<file path="src/rtl/key_event_scheduler.sv">
// Debounced buttons and keycode changes merged into one ordered, show-ahead event FIFO.
// Define KEY_EVT_RELEASE_EN to also emit key release events (type 01).
module key_event_scheduler #(
   parameter int unsigned DEBOUNCE_CYCLES = 500000,
   parameter int unsigned FIFO_DEPTH      = 4
) (
   input  logic                          clk_clk,
   input  logic                          reset_reset_n,
   input  logic [7:0]                    keycode,
   input  logic                          acc_button,
   input  logic                          res_button,
   output logic                          evt_valid,
   input  logic                          evt_ready,
   output logic [1:0]                    evt_type,
   output logic [7:0]                    evt_code,
   output logic [$clog2(FIFO_DEPTH):0]   fifo_level,
   output logic                          overflow
);

   localparam int unsigned AW = $clog2(FIFO_DEPTH);
   localparam int unsigned CW = $clog2(DEBOUNCE_CYCLES);
   localparam logic [CW-1:0] CntMax = CW'(DEBOUNCE_CYCLES - 1);

   // Button index 0 = accelerate, 1 = reset-game.
   logic [1:0]    sync1_q, sync2_q, stable_q, stable_d, stable_dly_q;
   logic [CW-1:0] cnt_q [2];
   logic [CW-1:0] cnt_d [2];
   logic [1:0]    btn_pend_q, btn_pend_d, fall, gnt_btn;
   logic          overflow_q, overflow_d;

   logic       rel_pend_q, rel_pend_d, press_pend_q, press_pend_d;
   logic [7:0] rel_code_q, rel_code_d, press_code_q, press_code_d;
   logic [7:0] prev_code_q, prev_code_d;
   logic       gnt_rel, gnt_press;

   logic [9:0]  mem_q [FIFO_DEPTH];
   logic [AW:0] wptr_q, rptr_q, level;
   logic        empty, full, pop, can_wr, wr_en;
   logic [9:0]  wr_data;

   assign level  = wptr_q - rptr_q;
   assign empty  = (level == '0);
   assign full   = (level == (AW + 1)'(FIFO_DEPTH));
   assign pop    = ~empty & evt_ready;
   assign can_wr = ~full | pop;

   // Counter runs only while the synchronized level disagrees with stable.
   always_comb begin
      stable_d = stable_q;
      for (int i = 0; i < 2; i++) begin
         cnt_d[i] = '0;
         if (sync2_q[i] != stable_q[i]) begin
            if (cnt_q[i] == CntMax) stable_d[i] = sync2_q[i];
            else cnt_d[i] = cnt_q[i] + CW'(1);
         end
      end
   end

   assign fall = stable_dly_q & ~stable_q;

   always_comb begin
      btn_pend_d = (btn_pend_q & ~gnt_btn) | fall;
      overflow_d = overflow_q | (|(fall & btn_pend_q & ~gnt_btn));
   end

   always_comb begin
      rel_pend_d   = rel_pend_q & ~gnt_rel;
      rel_code_d   = rel_code_q;
      press_pend_d = press_pend_q & ~gnt_press;
      press_code_d = press_code_q;
      prev_code_d  = prev_code_q;
      if (!rel_pend_q && !press_pend_q && (keycode != prev_code_q)) begin
         prev_code_d = keycode;
         if (keycode != 8'h00) begin
            press_pend_d = 1'b1;
            press_code_d = keycode;
         end
`ifdef KEY_EVT_RELEASE_EN
         if (prev_code_q != 8'h00) begin
            rel_pend_d = 1'b1;
            rel_code_d = prev_code_q;
         end
`else
         rel_code_d = rel_code_q;
`endif
      end
   end

   always_comb begin
      wr_en     = 1'b0;
      wr_data   = '0;
      gnt_rel   = 1'b0;
      gnt_press = 1'b0;
      gnt_btn   = 2'b00;
      if (can_wr) begin
         if (rel_pend_q) begin
            wr_en   = 1'b1;
            wr_data = {2'b01, rel_code_q};
            gnt_rel = 1'b1;
         end else if (press_pend_q) begin
            wr_en     = 1'b1;
            wr_data   = {2'b00, press_code_q};
            gnt_press = 1'b1;
         end else if (btn_pend_q[1]) begin
            wr_en      = 1'b1;
            wr_data    = {2'b11, 8'h00};
            gnt_btn[1] = 1'b1;
         end else if (btn_pend_q[0]) begin
            wr_en      = 1'b1;
            wr_data    = {2'b10, 8'h00};
            gnt_btn[0] = 1'b1;
         end
      end
   end

   always_ff @(posedge clk_clk or negedge reset_reset_n) begin
      if (!reset_reset_n) begin
         sync1_q      <= 2'b11;
         sync2_q      <= 2'b11;
         stable_q     <= 2'b11;
         stable_dly_q <= 2'b11;
         cnt_q[0]     <= '0;
         cnt_q[1]     <= '0;
         btn_pend_q   <= 2'b00;
         overflow_q   <= 1'b0;
         rel_pend_q   <= 1'b0;
         rel_code_q   <= 8'h00;
         press_pend_q <= 1'b0;
         press_code_q <= 8'h00;
         prev_code_q  <= 8'h00;
         wptr_q       <= '0;
         rptr_q       <= '0;
      end else begin
         sync1_q      <= {res_button, acc_button};
         sync2_q      <= sync1_q;
         stable_q     <= stable_d;
         stable_dly_q <= stable_q;
         cnt_q[0]     <= cnt_d[0];
         cnt_q[1]     <= cnt_d[1];
         btn_pend_q   <= btn_pend_d;
         overflow_q   <= overflow_d;
         rel_pend_q   <= rel_pend_d;
         rel_code_q   <= rel_code_d;
         press_pend_q <= press_pend_d;
         press_code_q <= press_code_d;
         prev_code_q  <= prev_code_d;
         if (wr_en) wptr_q <= wptr_q + 1'b1;
         if (pop)   rptr_q <= rptr_q + 1'b1;
      end
   end

   always_ff @(posedge clk_clk) begin
      if (wr_en) mem_q[wptr_q[AW-1:0]] <= wr_data;
   end

   assign evt_valid             = ~empty;
   assign {evt_type, evt_code}  = empty ? 10'h000 : mem_q[rptr_q[AW-1:0]];
   assign fifo_level            = level;
   assign overflow              = overflow_q;

endmodule
</file>
<file path="config.mk">
export PLATFORM = asap7
export DESIGN_NAME = key_event_scheduler
export DESIGN_NICKNAME = d
export VERILOG_FILES = /design/src/rtl/key_event_scheduler.sv
export SDC_FILE = /design/constraint.sdc
export NUM_CORES = 1
export LEC_CHECK = 0
export BUFFER_PORTS_ARGS = -buffer_cell BUFx2_ASAP7_75t_R
export CAP_MARGIN = 20
export CORE_MARGIN = 1.5
export CORE_UTILIZATION = 50
export CORNER = BC
export DETAILED_ROUTE_END_ITERATION = 8
export GPL_TIMING_DRIVEN = 0
export PLACE_DENSITY = 0.69
export SKIP_CTS_REPAIR_TIMING = 1
export SLEW_MARGIN = 25
export SYNTH_ARGS = -nofsm -noshare
export SYNTH_HDL_FRONTEND = slang
export SYNTH_SLANG_ARGS = --single-unit
export TNS_END_PERCENT = 20
</file>
<file path="constraint.sdc">
# times in ps, capacitances in fF
create_clock -name clk_clk -period 366 [get_ports clk_clk]
set_input_delay 73.2 -clock clk_clk [delete_from_list [all_inputs] [get_ports clk_clk]]
set_output_delay 73.2 -clock clk_clk [all_outputs]
set_load 2 [all_outputs]
</file>
Yosys cells after proc, flatten, opt, wreduce, memory -nomap -nowiden
Memories as Yosys holds them, arrays and structs flattened.
Cells that the tools add are included.
{"block": "classes", "n_addsub": 5, "eq_ne": 6, "mux": 29, "n_bitwise": 16, "n_reduce_logical": 10}
{"operator": "$mux 19", "n": 4}
{"operator": "$mux 10", "n": 6}
{"operator": "$add 19x1->19 const B", "n": 2}
{"operator": "$eq 19x19->1 const B", "n": 2}
{"operator": "$mux 1", "n": 16}
{"operator": "$and 2x2->2", "n": 4}
{"operator": "$ne 8x8->1", "n": 1}
{"operator": "$reduce_bool 8->1", "n": 1}
{"operator": "$add 3x1->3 const B", "n": 2}
{"operator": "$mux 2", "n": 3}
{"operator": "$reduce_and 2->1", "n": 3}
{"operator": "$not 1->1", "n": 4}
{"operator": "$not 2->2", "n": 2}
{"operator": "$and 1x1->1", "n": 3}
{"operator": "$eq 3x3->1 const B", "n": 1}
{"operator": "$logic_not 3->1", "n": 1}
{"operator": "$sub 3x3->3", "n": 1}
{"operator": "$logic_and 1x1->1", "n": 2}
{"operator": "$logic_not 1->1", "n": 2}
{"operator": "$ne 1x1->1", "n": 2}
{"operator": "$or 1x1->1", "n": 2}
{"operator": "$or 2x2->2", "n": 1}
{"operator": "$reduce_or 2->1", "n": 1}
{"block": "totals", "reg_bits": 73, "ramBits": 40, "input_bits": 13, "out_inout_bits": 15, "wordCells": 82, "mem_count": 1}
{"name": "mem_q", "depth": 4, "width": 10, "read_ports": 1, "rd_ports_with_merged_regs": 0, "write_ports": 1, "line": "36", "source": "logic [9:0] mem_q [FIFO_DEPTH];"}

Depth between registers and ports, before layout
Gate-level depths: netlist (run 1).
{"block": "depth", "depth_word": 10, "depth_mapped": 10, "depth_no_buf": 8}

Worst setup path after synthesis (run 1)
OpenSTA, ideal clock, no wires.
{"block": "synth_path", "path_type": "reg2out", "startpoint": "register rptr_q[0]", "endpoint": "output port evt_code[0]", "t_arrival_ps": 242.2, "required_ps": 292.8, "path_slack_ps": 50.6, "stages_incl_launch_ff": 10, "path_buffers": 2, "cell_sequence": "DFFASRHQNx1 -> INVx1 -> BUFx2 -> NAND2x1 -> FAx1 -> XNOR2x2 -> XNOR2x2 -> OR2x2 -> BUFx2 -> OA21x2"}
{"block": "synth_via", "elab_chain_len": 3, "elab_cells_between_ends": 4, "classes_between": "add/sub (1); mux (1); reduce/logical (1); memory (1)"}
{"element": "start: declaration", "line": "37", "source": "logic [AW:0] wptr_q, rptr_q, level;"}
{"element": "start signal: assignment", "line": "148", "source": "if (pop) rptr_q <= rptr_q + 1'b1;"}
{"element": "$sub 3x3->3", "line": "41", "source": "assign level = wptr_q - rptr_q;"}
{"element": "named net fifo_level[2]", "line": "16", "source": "output logic [$clog2(FIFO_DEPTH):0] fifo_level,"}
{"element": "$logic_not 3->1", "line": "42", "source": "assign empty = (level == '0);"}
{"element": "$mux 10", "line": "157", "source": "assign {evt_type, evt_code} = empty ? 10'h000 : mem_q[rptr_q[AW-1:0]];"}
{"element": "end: declaration", "line": "15", "source": "output logic [7:0] evt_code,"}
The timed path passes the listed nets, and every way through them passes these cells.

Final worst setup path (run 1)
{"block": "layout_path", "startpoint": "register rptr_q[0]", "endpoint": "output port evt_code[1]"}
{"block": "layout_via", "elab_chain_len": 3, "elab_cells_between_ends": 4, "classes_between": "add/sub (1); mux (1); reduce/logical (1); memory (1)"}
{"element": "$sub 3x3->3", "line": "41"}
{"element": "$logic_not 3->1", "line": "42"}
{"element": "$mux 10 (*)", "line": "157"}
Every way passes the cells marked *; elsewhere a longest branch is shown, timed or not.

==> summary.txt, run 1 <==
=====================================================================================
Area growth, synth to finish                                                    18.4%
Final max-slew violation count                                                      0
Commonest non-fill, non-tap cells in the layout                          NAND2x1_ASAP7_75t_R, DFFASRHQNx1_ASAP7_75t_R, TIEHIx1_ASAP7_75t_R, OA21x2_ASAP7_75t_R, BUFx2_ASAP7_75t_R
Critical setup path kind                                                 flop to output port
Cell types occupying the most area after synthesis                       DFFASRHQNx1_ASAP7_75t_R, DFFHQNx1_ASAP7_75t_R, NAND2x1_ASAP7_75t_R, OA21x2_ASAP7_75t_R, OAI21x1_ASAP7_75t_R
Crit-path most repeated cell                                             XNOR2x2_ASAP7_75t_R
Layout fillers                                                                    802
Area enclosed by the die boundary                                             242 um2
Count of final hold-check violations                                                0
Number of clock sinks                                                             113
Setup TNS                                                                        0 ps
Storage element area                                                         39.3 um2
Skew final                                                                    3.90 ps
Worst rel slew slack                                                            71.6%
Total wire length after detailed routing                                      1.26 mm
Result of the run                                                        finished, final reports clean
Category of the worst setup path launch point                                    flop
Leakage power                                                               0.0489 uW
Final Net Count                                                                   670
Standard cell core area                                                       156 um2
Area fraction in compound gates after synthesis                                 15.9%
Seq/Total Area, Yosys                                                           49.8%
Number of max-cap violations                                                        0
Violation count after the first detailed-routing iteration                         75
Number of input and output port buffers inserted                                   27
Largest net degree at the start of global routing                                  27
Adder and majority cell fraction of the synthesized area                       0.259%
Wire length of the first global-routing pass                                  2.14 mm
Area fraction of the dominant cell type after synthesis                         35.1%
Area share of and/or/nand/nor cells after synthesis                             23.5%
Utilization after layout                                                        60.1%
Global placement routability congestion                                         0.545
Max rail drop VDD                                                             6.28 mV
Detailed-route vias per instance                                                 6.39
Total clock buffers created by CTS                                                 17
Critical path cell sequence                                              INVx3 > NAND2x1 > FAx1 > XNOR2x2 > XNOR2x2 > OR2x6 > BUFx3 > OA21x2 > BUFx2
Number of warnings issued by yosys                                                  1
Avg Synthesized Cell Area                                                   0.148 um2
Dominant combinational cell family by area after synthesis               simple AND/OR/NAND/NOR gates
Library cells used by synthesis                                                    29
Worst min-delay path class                                               primary input to flop
Length of the first detailed-routing pass in iterations                             4
FP Rows                                                                            46
Total instance count after detailed placement                                     725
Post-synthesis cell count                                                         532
Total GRT Usage                                                                 6.69%
Minimum clock period after layout                                              356 ps
Via count of the first global-routing pass                                       4571
Post-Place Worst Slack                                                        21.3 ps
Die height                                                                    15.6 um
I/O pin count                                                                      28
Data required time at the worst endpoint                                       293 ps
CTS tree                                                                         done
Arrival time of the worst setup path                                           282 ps
Most common library cell in the layout ignoring fill and taps            NAND2x1_ASAP7_75t_R
Post-layout worst setup margin                                                10.3 ps
GRT overflow                                                                        0
Insertion delay to the later sink of the worst-skew pair                        61 ps
Proportion of layout cells with a drive suffix above 1                          33.2%
Clock-pin slew of the registers on the worst-case setup and hold paths          11 ps
Measured slew at the worst slew-check pin                                     91.0 ps
Fin cells                                                                         761
Synthesized-area fraction occupied by xor and xnor cells                        5.49%
Die width                                                                     15.6 um
Largest stage delay, worst path                                                 52 ps
Critical path endpoint category                                           output port
Final cycle utilization of the critical path                                    97.2%
Power density over the cells                                             26400 nW/um2
Maximum fanout count along the critical path                                       10
Crit path max-delay cell type                                            DFFASRHQNx1_ASAP7_75t_R
Multi-input combinational cell area                                          35.7 um2
Finish-stage setup viols                                                            0
Effective utilization at floorplan                                              50.7%
Count of state elements after synthesis                                           113
ANT nets after route                                                                0
Total number of vias                                                             4863
Detailed-route wire length per cell                                           1.65 um
Number of levels the H-tree was split into                                          4
Dpl hpwl                                                                       954 um
Max frequency                                                                2810 MHz
Residual DRC count                                                                  0
Post-synth top area cell                                                 DFFASRHQNx1_ASAP7_75t_R
Netlist area before placement                                                78.9 um2
CTS Root Buffer Type                                                     BUFx4_ASAP7_75t_R
Max Root-Sink Buffers                                                               2
Diode count                                                                         0
=====================================================================================
-- logic make-up after synthesis --
kind of cell / after synthesis
compound gates: 114
xor+xnor: 27
fa+ha+maj: 1
buf+inv: 70
flops: 113
other cells: 1
simple gates: 206
-- synthesized netlist by cell type --
cell type,n
AO211x2_ASAP7_75t_R,1
BUFx6f_ASAP7_75t_R,1
INVx1_ASAP7_75t_R,43
FAx1_ASAP7_75t_R,1
AND2x4_ASAP7_75t_R,1
AOI21x1_ASAP7_75t_R,2
OR4x1_ASAP7_75t_R,14
AO21x1_ASAP7_75t_R,6
XNOR2x2_ASAP7_75t_R,17
NAND2x1_ASAP7_75t_R,93
OAI21x1_ASAP7_75t_R,27
OA211x2_ASAP7_75t_R,22
OR2x2_ASAP7_75t_R,10
OAI22x1_ASAP7_75t_R,2
AND4x1_ASAP7_75t_R,9
AND3x1_ASAP7_75t_R,29
AND2x2_ASAP7_75t_R,13
NOR2x1_ASAP7_75t_R,12
BUFx2_ASAP7_75t_R,24
DFFASRHQNx1_ASAP7_75t_R,73
AND3x2_ASAP7_75t_R,1
OR5x1_ASAP7_75t_R,3
BUFx3_ASAP7_75t_R,2
XOR2x2_ASAP7_75t_R,10
OA21x2_ASAP7_75t_R,54
TIEHIx1_ASAP7_75t_R,1
DFFHQNx1_ASAP7_75t_R,40
AND5x1_ASAP7_75t_R,1
OR3x1_ASAP7_75t_R,20
-- metrics by stage --
step	area (um2)	power, uW	hold WS, ps
after detailed placement	87.4	1850	31.1
after floorplan	82.1	1670	30.8
after CTS	92.9	2450	8.67
final	93.4	2460	11.1
after global routing	93.4	2550	7.09
after global placement	86.7	1840	31.1
-- area by class of cell --
class | count | share of cell area [%]
Clock inverter | 1 | 0.0780
Tie cell | 73 | 3.42
Tap cell | 92 | 2.87
Clock buffer | 31 | 5.90
Timing Repair Buffer | 34 | 3.26
Buffer | 26 | 2.15
Multi-Input combinational cell | 348 | 38.2
Sequential cell | 113 | 42.1
Inverter | 43 | 2.04
-- layer usage --
| layer | vias up | wire length (um) | share of wire (%) | GRT usage, % |
|---|---|---|---|---|
| M1 | 1956 | - | - | - |
| M2 | 2721 | 490 | 39 | 14.0 |
| M3 | 153 | 663 | 53 | 14.0 |
| M4 | 33 | 70 | 5.6 | 2.16 |
| M5 | 0 | 35 | 2.8 | 2.48 |
| M6 | 0 | 0 | 0 | 0 |
| M7 | - | 0 | 0 | 0 |
-- path summary, 6_finish.rpt --
path / end / cells past startpoint / slack, ps / startpoint
max reg2reg: mem_q[1][1] / 10 / 97 / rptr_q[0]
max in group asynchronous: sync1_q[1] / 2 / 268 / reset_reset_n
min in group asynchronous: rptr_q[0] / 1 / 23 / reset_reset_n
min reg2reg: sync2_q[1] / 1 / 32 / sync1_q[1]
min: sync1_q[0] / 1 / 11 / acc_button
max: evt_code[1] / 9 / 10 / rptr_q[0]
-- registers in the layout, summed over array words and instances, names as in the netlist --
name	count
stable_q	2
cnt_q	38
wptr_q	3
prev_code_q	8
mem_q	40
stable_dly_q	2
rptr_q	3
btn_pend_q	2
rel_pend_q	1
press_code_q	8
overflow	1
sync1_q	2
sync2_q	2
press_pend_q	1
-- power breakdown --
| part | switching [uW] | internal (uW) |
|---|---|---|
| Sequential | 121 | 638 |
| Combinational | 514 | 596 |
| Clock | 190 | 405 |
-- worst max-delay path, delay by kind of cell (launching register included) --
family,cells,cell delay [ps]
compound gates,1,15
xor+xnor,2,53
fa+ha+maj,1,20
buf+inv,3,47
flops,1,52
simple gates,2,31
No activity file was read; power rests on OpenSTA's default activity.
==> inputs of run 2 (changes only) <==
CTS_BUF_LIST = BUFx16f_ASAP7_75t_R   (was not set)
SKIP_CTS_REPAIR_TIMING = not set   (was 1)
==> run 2 against run 1 <==
  * Die area did not move
  * Sequential share of layout area fell by 0.18 points
  * Clock skew rose by 1.6 ps
  * Critical path depth did not move
  * Power rose by 1.9%
  * Maximum frequency rose by 0.59%
  * Routed wire length rose by 0.48%
  * Worst hold slack improved by 14 ps
  * Via count rose by 0.21%
  * Register-to-register slack got worse by 8 ps
  * Worst setup slack improved by 2.1 ps
==> summary.txt, run 2 (synthesized netlist as in run 1, its figures left out) <==
=====================================================================================
Residual DRC count                                                                  0
Area enclosed by the die boundary                                             242 um2
Diode count                                                                         0
Max Root-Sink Buffers                                                               2
Die width                                                                     15.6 um
ANT nets after route                                                                0
Total instance count after detailed placement                                     725
Total clock buffers created by CTS                                                 17
Critical path cell sequence                                              INVx2 > BUFx3 > NAND2x1 > FAx1 > XNOR2x2 > XNOR2x2 > OR2x6 > OA21x2 > BUFx2
CTS Root Buffer Type                                                     BUFx16f_ASAP7_75t_R
Largest stage delay, worst path                                                 46 ps
Measured slew at the worst slew-check pin                                     90.7 ps
Detailed-route wire length per cell                                           1.67 um
Flip-flop count of the largest register, all copies and words added                40
Proportion of layout cells with a drive suffix above 1                          32.3%
Cell family with most CP delay                                           XOR/XNOR gates
Effective utilization at floorplan                                              50.7%
Number of buffers and inverters on the critical path                                3
Violation count after the first detailed-routing iteration                         83
Number of input and output port buffers inserted                                   27
Standard cell core area                                                       156 um2
Fin cells                                                                         757
Final max-slew violation count                                                      0
Number of levels the H-tree was split into                                          4
Combinational group share of total power                                        43.2%
Critical setup path kind                                                 flop to output port
Dpl hpwl                                                                       954 um
Result of the run                                                        finished, final reports clean
CTS tree                                                                         done
Layout fillers                                                                    810
Final cycle utilization of the critical path                                    96.6%
Total wire length after detailed routing                                      1.27 mm
Crit path max-delay cell type                                            DFFASRHQNx1_ASAP7_75t_R
Commonest non-fill, non-tap cells in the layout                          NAND2x1_ASAP7_75t_R, DFFASRHQNx1_ASAP7_75t_R, TIEHIx1_ASAP7_75t_R, OA21x2_ASAP7_75t_R, BUFx2_ASAP7_75t_R
Skew final                                                                    5.48 ps
Arrival time of the worst setup path                                           280 ps
Leakage power                                                               0.0495 uW
Net switching share of the total power                                          34.2%
Area growth, synth to finish                                                    18.9%
Total GRT Usage                                                                 6.77%
Finish-stage setup viols                                                            0
P_int                                                                         1650 uW
Worst rel slew slack                                                            71.7%
Die height                                                                    15.6 um
Number of max-cap violations                                                        0
Post-Place Worst Slack                                                        21.3 ps
Insertion delay to the later sink of the worst-skew pair                        47 ps
Detailed-route vias per instance                                                 6.44
Power spent charging and discharging nets                                      859 uW
Power density over the cells                                             26800 nW/um2
FP Rows                                                                            46
Utilization after layout                                                        60.3%
Clock share of power                                                            26.4%
Global placement routability congestion                                         0.545
Category of the worst setup path launch point                                    flop
Max rail drop VDD                                                             7.21 mV
Worst min-delay path class                                               primary input to flop
Crit-path most repeated cell                                             XNOR2x2_ASAP7_75t_R
Most common library cell in the layout ignoring fill and taps            NAND2x1_ASAP7_75t_R
Minimum clock period after layout                                              354 ps
Max frequency                                                                2830 MHz
Setup repair after global routing missed its margin                             false
Flop pwr share                                                                  30.4%
Maximum fanout count along the critical path                                       14
Final Net Count                                                                   666
I/O pin count                                                                      28
Largest net degree at the start of global routing                                  27
Number of clock sinks                                                             113
Length of the first detailed-routing pass in iterations                             3
Wire length of the first global-routing pass                                  2.16 mm
Setup TNS                                                                        0 ps
Data required time at the worst endpoint                                       293 ps
Critical path endpoint category                                           output port
Count of final hold-check violations                                                0
Final-layout worst hold slack                                                 25.2 ps
Via count of the first global-routing pass                                       4603
GRT overflow                                                                        0
Total number of vias                                                             4873
Post-layout worst setup margin                                                12.4 ps
Clock-pin slew of the registers on the worst-case setup and hold paths           8 ps
=====================================================================================
==> run 2: power groups by stage <==
stage | clock network (uW) | registers, uW | logic (uW)
after global placement | 0 | 769 | 1070
after floorplan | 0 | 759 | 906
after CTS | 670 | 764 | 1090
after detailed placement | 0 | 771 | 1080
after global routing | 688 | 771 | 1140
final | 664 | 762 | 1080
==> run 2: final timing paths <==
| kind | start | endpoint | slack, ps | cells after the start |
|---|---|---|---|---|
| min in group asynchronous | reset_reset_n | rptr_q[0] | 39 | 1 |
| min | res_button | sync1_q[1] | 25 | 1 |
| max reg2reg | rptr_q[0] | mem_q[1][1] | 89 | 10 |
| max in group asynchronous | reset_reset_n | sync1_q[0] | 251 | 2 |
| min reg2reg | sync1_q[0] | sync2_q[0] | 32 | 1 |
| max | rptr_q[0] | evt_code[1] | 12 | 9 |
==> run 2: cell type report <==
type	instances	area [um2]	share of cell area (%)
Buffer	26	2.01	2.14
Clock buffer	17	5.45	5.81
Clock inverter	15	0.889	0.948
Inverter	43	1.90	2.02
Multi-Input combinational cell	348	35.7	38.0
Sequential cell	113	39.3	41.9
Tap cell	92	2.68	2.86
Tie cell	73	3.19	3.40
Timing Repair Buffer	30	2.70	2.87
==> run 2: what timing repair did <==
item / in CTS / in global routing
endpoints found under the setup margin: 10 / 10
resized for setup: 2 / 1
setup buffers: 1 / 0
hold endpoints to repair: 0 / 0
hold buffers: 0 / 0
==> run 2: per-stage QoR <==
stage / total power, uW / instance area, um2
finish: 2510 / 93.8
global route: 2600 / 93.8
CTS: 2520 / 93.7
detailed placement: 1850 / 87.4
global placement: 1840 / 86.7
floorplan: 1670 / 82.1
==> run 2: per-layer routing <==
layer	vias to the layer above	GRT usage (%)	part of all wire, %	wire, um
M1	1948	-	-	-
M2	2735	14.1	38	487
M3	159	14.1	53	673
M4	31	2.16	5.3	67
M5	0	2.58	2.8	36
M6	0	0	0	0
M7	-	0	0	0
==> run 2: worst reg2reg max path: stages (launching register included) <==
cell                     delay [ps]
DFFASRHQNx1_ASAP7_75t_R          46
INVx2_ASAP7_75t_R                14
BUFx3_ASAP7_75t_R                21
NAND2x1_ASAP7_75t_R              10
FAx1_ASAP7_75t_R                 20
XNOR2x2_ASAP7_75t_R              29
XNOR2x2_ASAP7_75t_R              31
AO211x2_ASAP7_75t_R              31
BUFx2_ASAP7_75t_R                25
NOR2x1_ASAP7_75t_R               23
OA21x2_ASAP7_75t_R               22
==> inputs of run 3 (changes only) <==
clock period = 330 ps   (was 366 ps; I/O delays follow)
==> run 3 against run 2 <==
  * Sequential share of layout area decreased by 0.28 points
  * Clock power up 11%
  * Power rose by 13%
  * Sequential cell count is the same
  * Largest power group unchanged
  * Register-to-register slack got worse by 29 ps
  * Highest routed layer unchanged
  * Routed wire length rose by 0.47%
  * Worst hold slack got worse by 7.2 ps
  * Critical path depth unchanged
  * Worst setup slack gained 0.94 ps
  * Final cell count up 0.79%
==> summary.txt, run 3 (synthesized netlist as in run 1, its figures left out) <==
=====================================================================================
Result of the run                                                        finished, final reports clean
I/O pin count                                                                      28
Max rail drop VDD                                                             8.05 mV
Power density over the cells                                             30000 nW/um2
Number of hold buffers added after CTS                                              0
End point of the worst hold path                                           sync1_q[1]
Number of max-cap violations                                                        0
Minimum clock period after layout                                              317 ps
P_int                                                                         1870 uW
Final cycle utilization of the critical path                                    96.0%
Count of final hold-check violations                                                0
Max frequency                                                                3160 MHz
Net switching share of the total power                                          34.0%
Power spent charging and discharging nets                                      962 uW
Wire length of the first global-routing pass                                  2.17 mm
Final Net Count                                                                   672
Total wire length after detailed routing                                      1.27 mm
Total number of vias                                                             4894
Finish-stage setup viols                                                            0
Fin cells                                                                         763
Number of input and output port buffers inserted                                   27
Post-layout worst setup margin                                                13.3 ps
Data required time at the worst endpoint                                       264 ps
Setup repair after global routing missed its margin                             false
Violation count after the first detailed-routing iteration                         68
Endpoint of the worst register-to-register path                           mem_q[1][1]
Standard cell core area                                                       156 um2
FP Rows                                                                            46
Area enclosed by the die boundary                                             242 um2
Skew final                                                                    5.47 ps
Clock-pin slew of the registers on the worst-case setup and hold paths           8 ps
Area growth, synth to finish                                                    19.7%
Number of clock sinks                                                             113
Launch instance of the worst min-delay path                                res_button
Crit path max-delay cell type                                            DFFASRHQNx1_ASAP7_75t_R
Depth of the worst register-to-register path                                       11
Critical path cell sequence                                              INVx2 > BUFx6f > NAND2x1 > FAx1 > XNOR2x2 > XNOR2x2 > OR2x6 > OA21x2 > BUFx2
Global placement routability congestion                                         0.545
CTS Root Buffer Type                                                     BUFx16f_ASAP7_75t_R
CTS tree                                                                         done
Total GRT Usage                                                                 6.79%
Commonest non-fill, non-tap cells in the layout                          NAND2x1_ASAP7_75t_R, DFFASRHQNx1_ASAP7_75t_R, TIEHIx1_ASAP7_75t_R, OA21x2_ASAP7_75t_R, BUFx2_ASAP7_75t_R
Proportion of layout cells with a drive suffix above 1                          32.9%
Critical setup path kind                                                 flop to output port
Post-Place Worst Slack                                                       -7.53 ps
Total clock buffers created by CTS                                                 17
Flop pwr share                                                                  29.8%
Flip-flop count of the largest register, all copies and words added                40
ANT nets after route                                                                0
Dpl hpwl                                                                       954 um
Hold Path Cell Cnt                                                                  1
Detailed-route vias per instance                                                 6.41
Clock share of power                                                            26.0%
Number of levels the H-tree was split into                                          4
Setup TNS                                                                        0 ps
Critical path endpoint category                                           output port
Crit-path most repeated cell                                             XNOR2x2_ASAP7_75t_R
Final max-slew violation count                                                      0
Combinational group share of total power                                        44.2%
Via count of the first global-routing pass                                       4615
Length of the first detailed-routing pass in iterations                             4
GRT overflow                                                                        0
Most common library cell in the layout ignoring fill and taps            NAND2x1_ASAP7_75t_R
Max Root-Sink Buffers                                                               2
Insertion delay to the later sink of the worst-skew pair                        46 ps
Worst r2r src                                                               rptr_q[0]
Residual DRC count                                                                  0
Category of the worst setup path launch point                                    flop
Leakage power                                                               0.0501 uW
Die width                                                                     15.6 um
Diode count                                                                         0
Maximum fanout count along the critical path                                       13
Worst rel slew slack                                                            70.6%
Effective utilization at floorplan                                              50.7%
Setup slack of the most critical reg-to-reg path                                60 ps
Arrival time of the worst setup path                                           251 ps
Die height                                                                    15.6 um
Worst min-delay path class                                               primary input to flop
Largest stage delay, worst path                                                 46 ps
Total instance count after detailed placement                                     725
Measured slew at the worst slew-check pin                                     94.0 ps
Detailed-route wire length per cell                                           1.67 um
Largest net degree at the start of global routing                                  27
Final-layout worst hold slack                                                 18.0 ps
=====================================================================================
[run 3: cell types whose count changed in the layout (fill, tap and decap cells not counted)]
| cell | delta |
|---|---|
| BUFx2_ASAP7_75t_R | -3 |
| BUFx3_ASAP7_75t_R | +8 |
| BUFx6f_ASAP7_75t_R | +1 |
[run 3: final cells by class]
type | instances | area, um2
clock buffer | 17 | 5.45
buffer | 26 | 2.07
inverter | 43 | 1.90
tie | 73 | 3.19
clock inverter | 15 | 0.889
multi-input combinational | 348 | 35.7
sequential | 113 | 39.3
tap | 92 | 2.68
timing repair buffer | 36 | 3.27
fill | 810 | 61.1
[run 3: repair_timing]
| action | CTS | global route |
|---|---|---|
| endpoints found under the hold margin | 0 | 0 |
| setup endpoints to repair | 11 | 9 |
| pin swaps | 3 | 4 |
| setup buffers | 4 | 3 |
| gates resized for setup | 12 | 0 |
[run 3: how the worst max path moves through the flow]
stage	startpoint	slack, ps	end	cells past startpoint
6_report	rptr_q[0]	13	evt_code[5]	9
5_1_grt	rptr_q[0]	4	evt_code[5]	9
4_1_cts	rptr_q[0]	0.08	evt_code[5]	10
3_5_place_dp	rptr_q[0]	-8	evt_code[1]	10
3_3_place_gp	rptr_q[0]	-4	evt_code[3]	10
2_1_floorplan	rptr_q[0]	22	evt_code[0]	9
[run 3: metal layers]
layer / up-vias / wire, um / track usage [%]
M1: 1960 / - / -
M2: 2745 / 489 / 14.1
M3: 157 / 676 / 14.2
M4: 32 / 67 / 2.17
M5: 0 / 37 / 2.57
M6: 0 / 0 / 0
M7: - / 0 / 0
[run 3: critical path, delay by kind of cell (launching register included)]
family,cells,cell delay (ps)
adders and majority gates,1,20
buffers and inverters,3,38
AOI/OAI and AO/OA,1,16
and+or+nand+nor,2,31
xor gates and xnor gates,2,51
DFF,1,46
[run 3: metrics by stage]
| stage | power (uW) | area [um2] | util [%] |
|---|---|---|---|
| floorplan | 1850 | 82.1 | - |
| global placement | 2040 | 86.7 | 55.7 |
| detailed placement | 2060 | 87.4 | 56.1 |
| CTS | 2860 | 94.5 | 60.7 |
| global route | 2930 | 94.5 | 60.7 |
| finish | 2830 | 94.5 | 60.7 |
[run 3: power by group through the flow]
stage	clock network [uW]	registers (uW)	logic, uW
2_1_floorplan	0	842	1010
3_3_place_gp	0	853	1180
3_5_place_dp	0	855	1200
4_1_cts	743	847	1270
5_1_grt	763	854	1310
6_report	737	844	1250
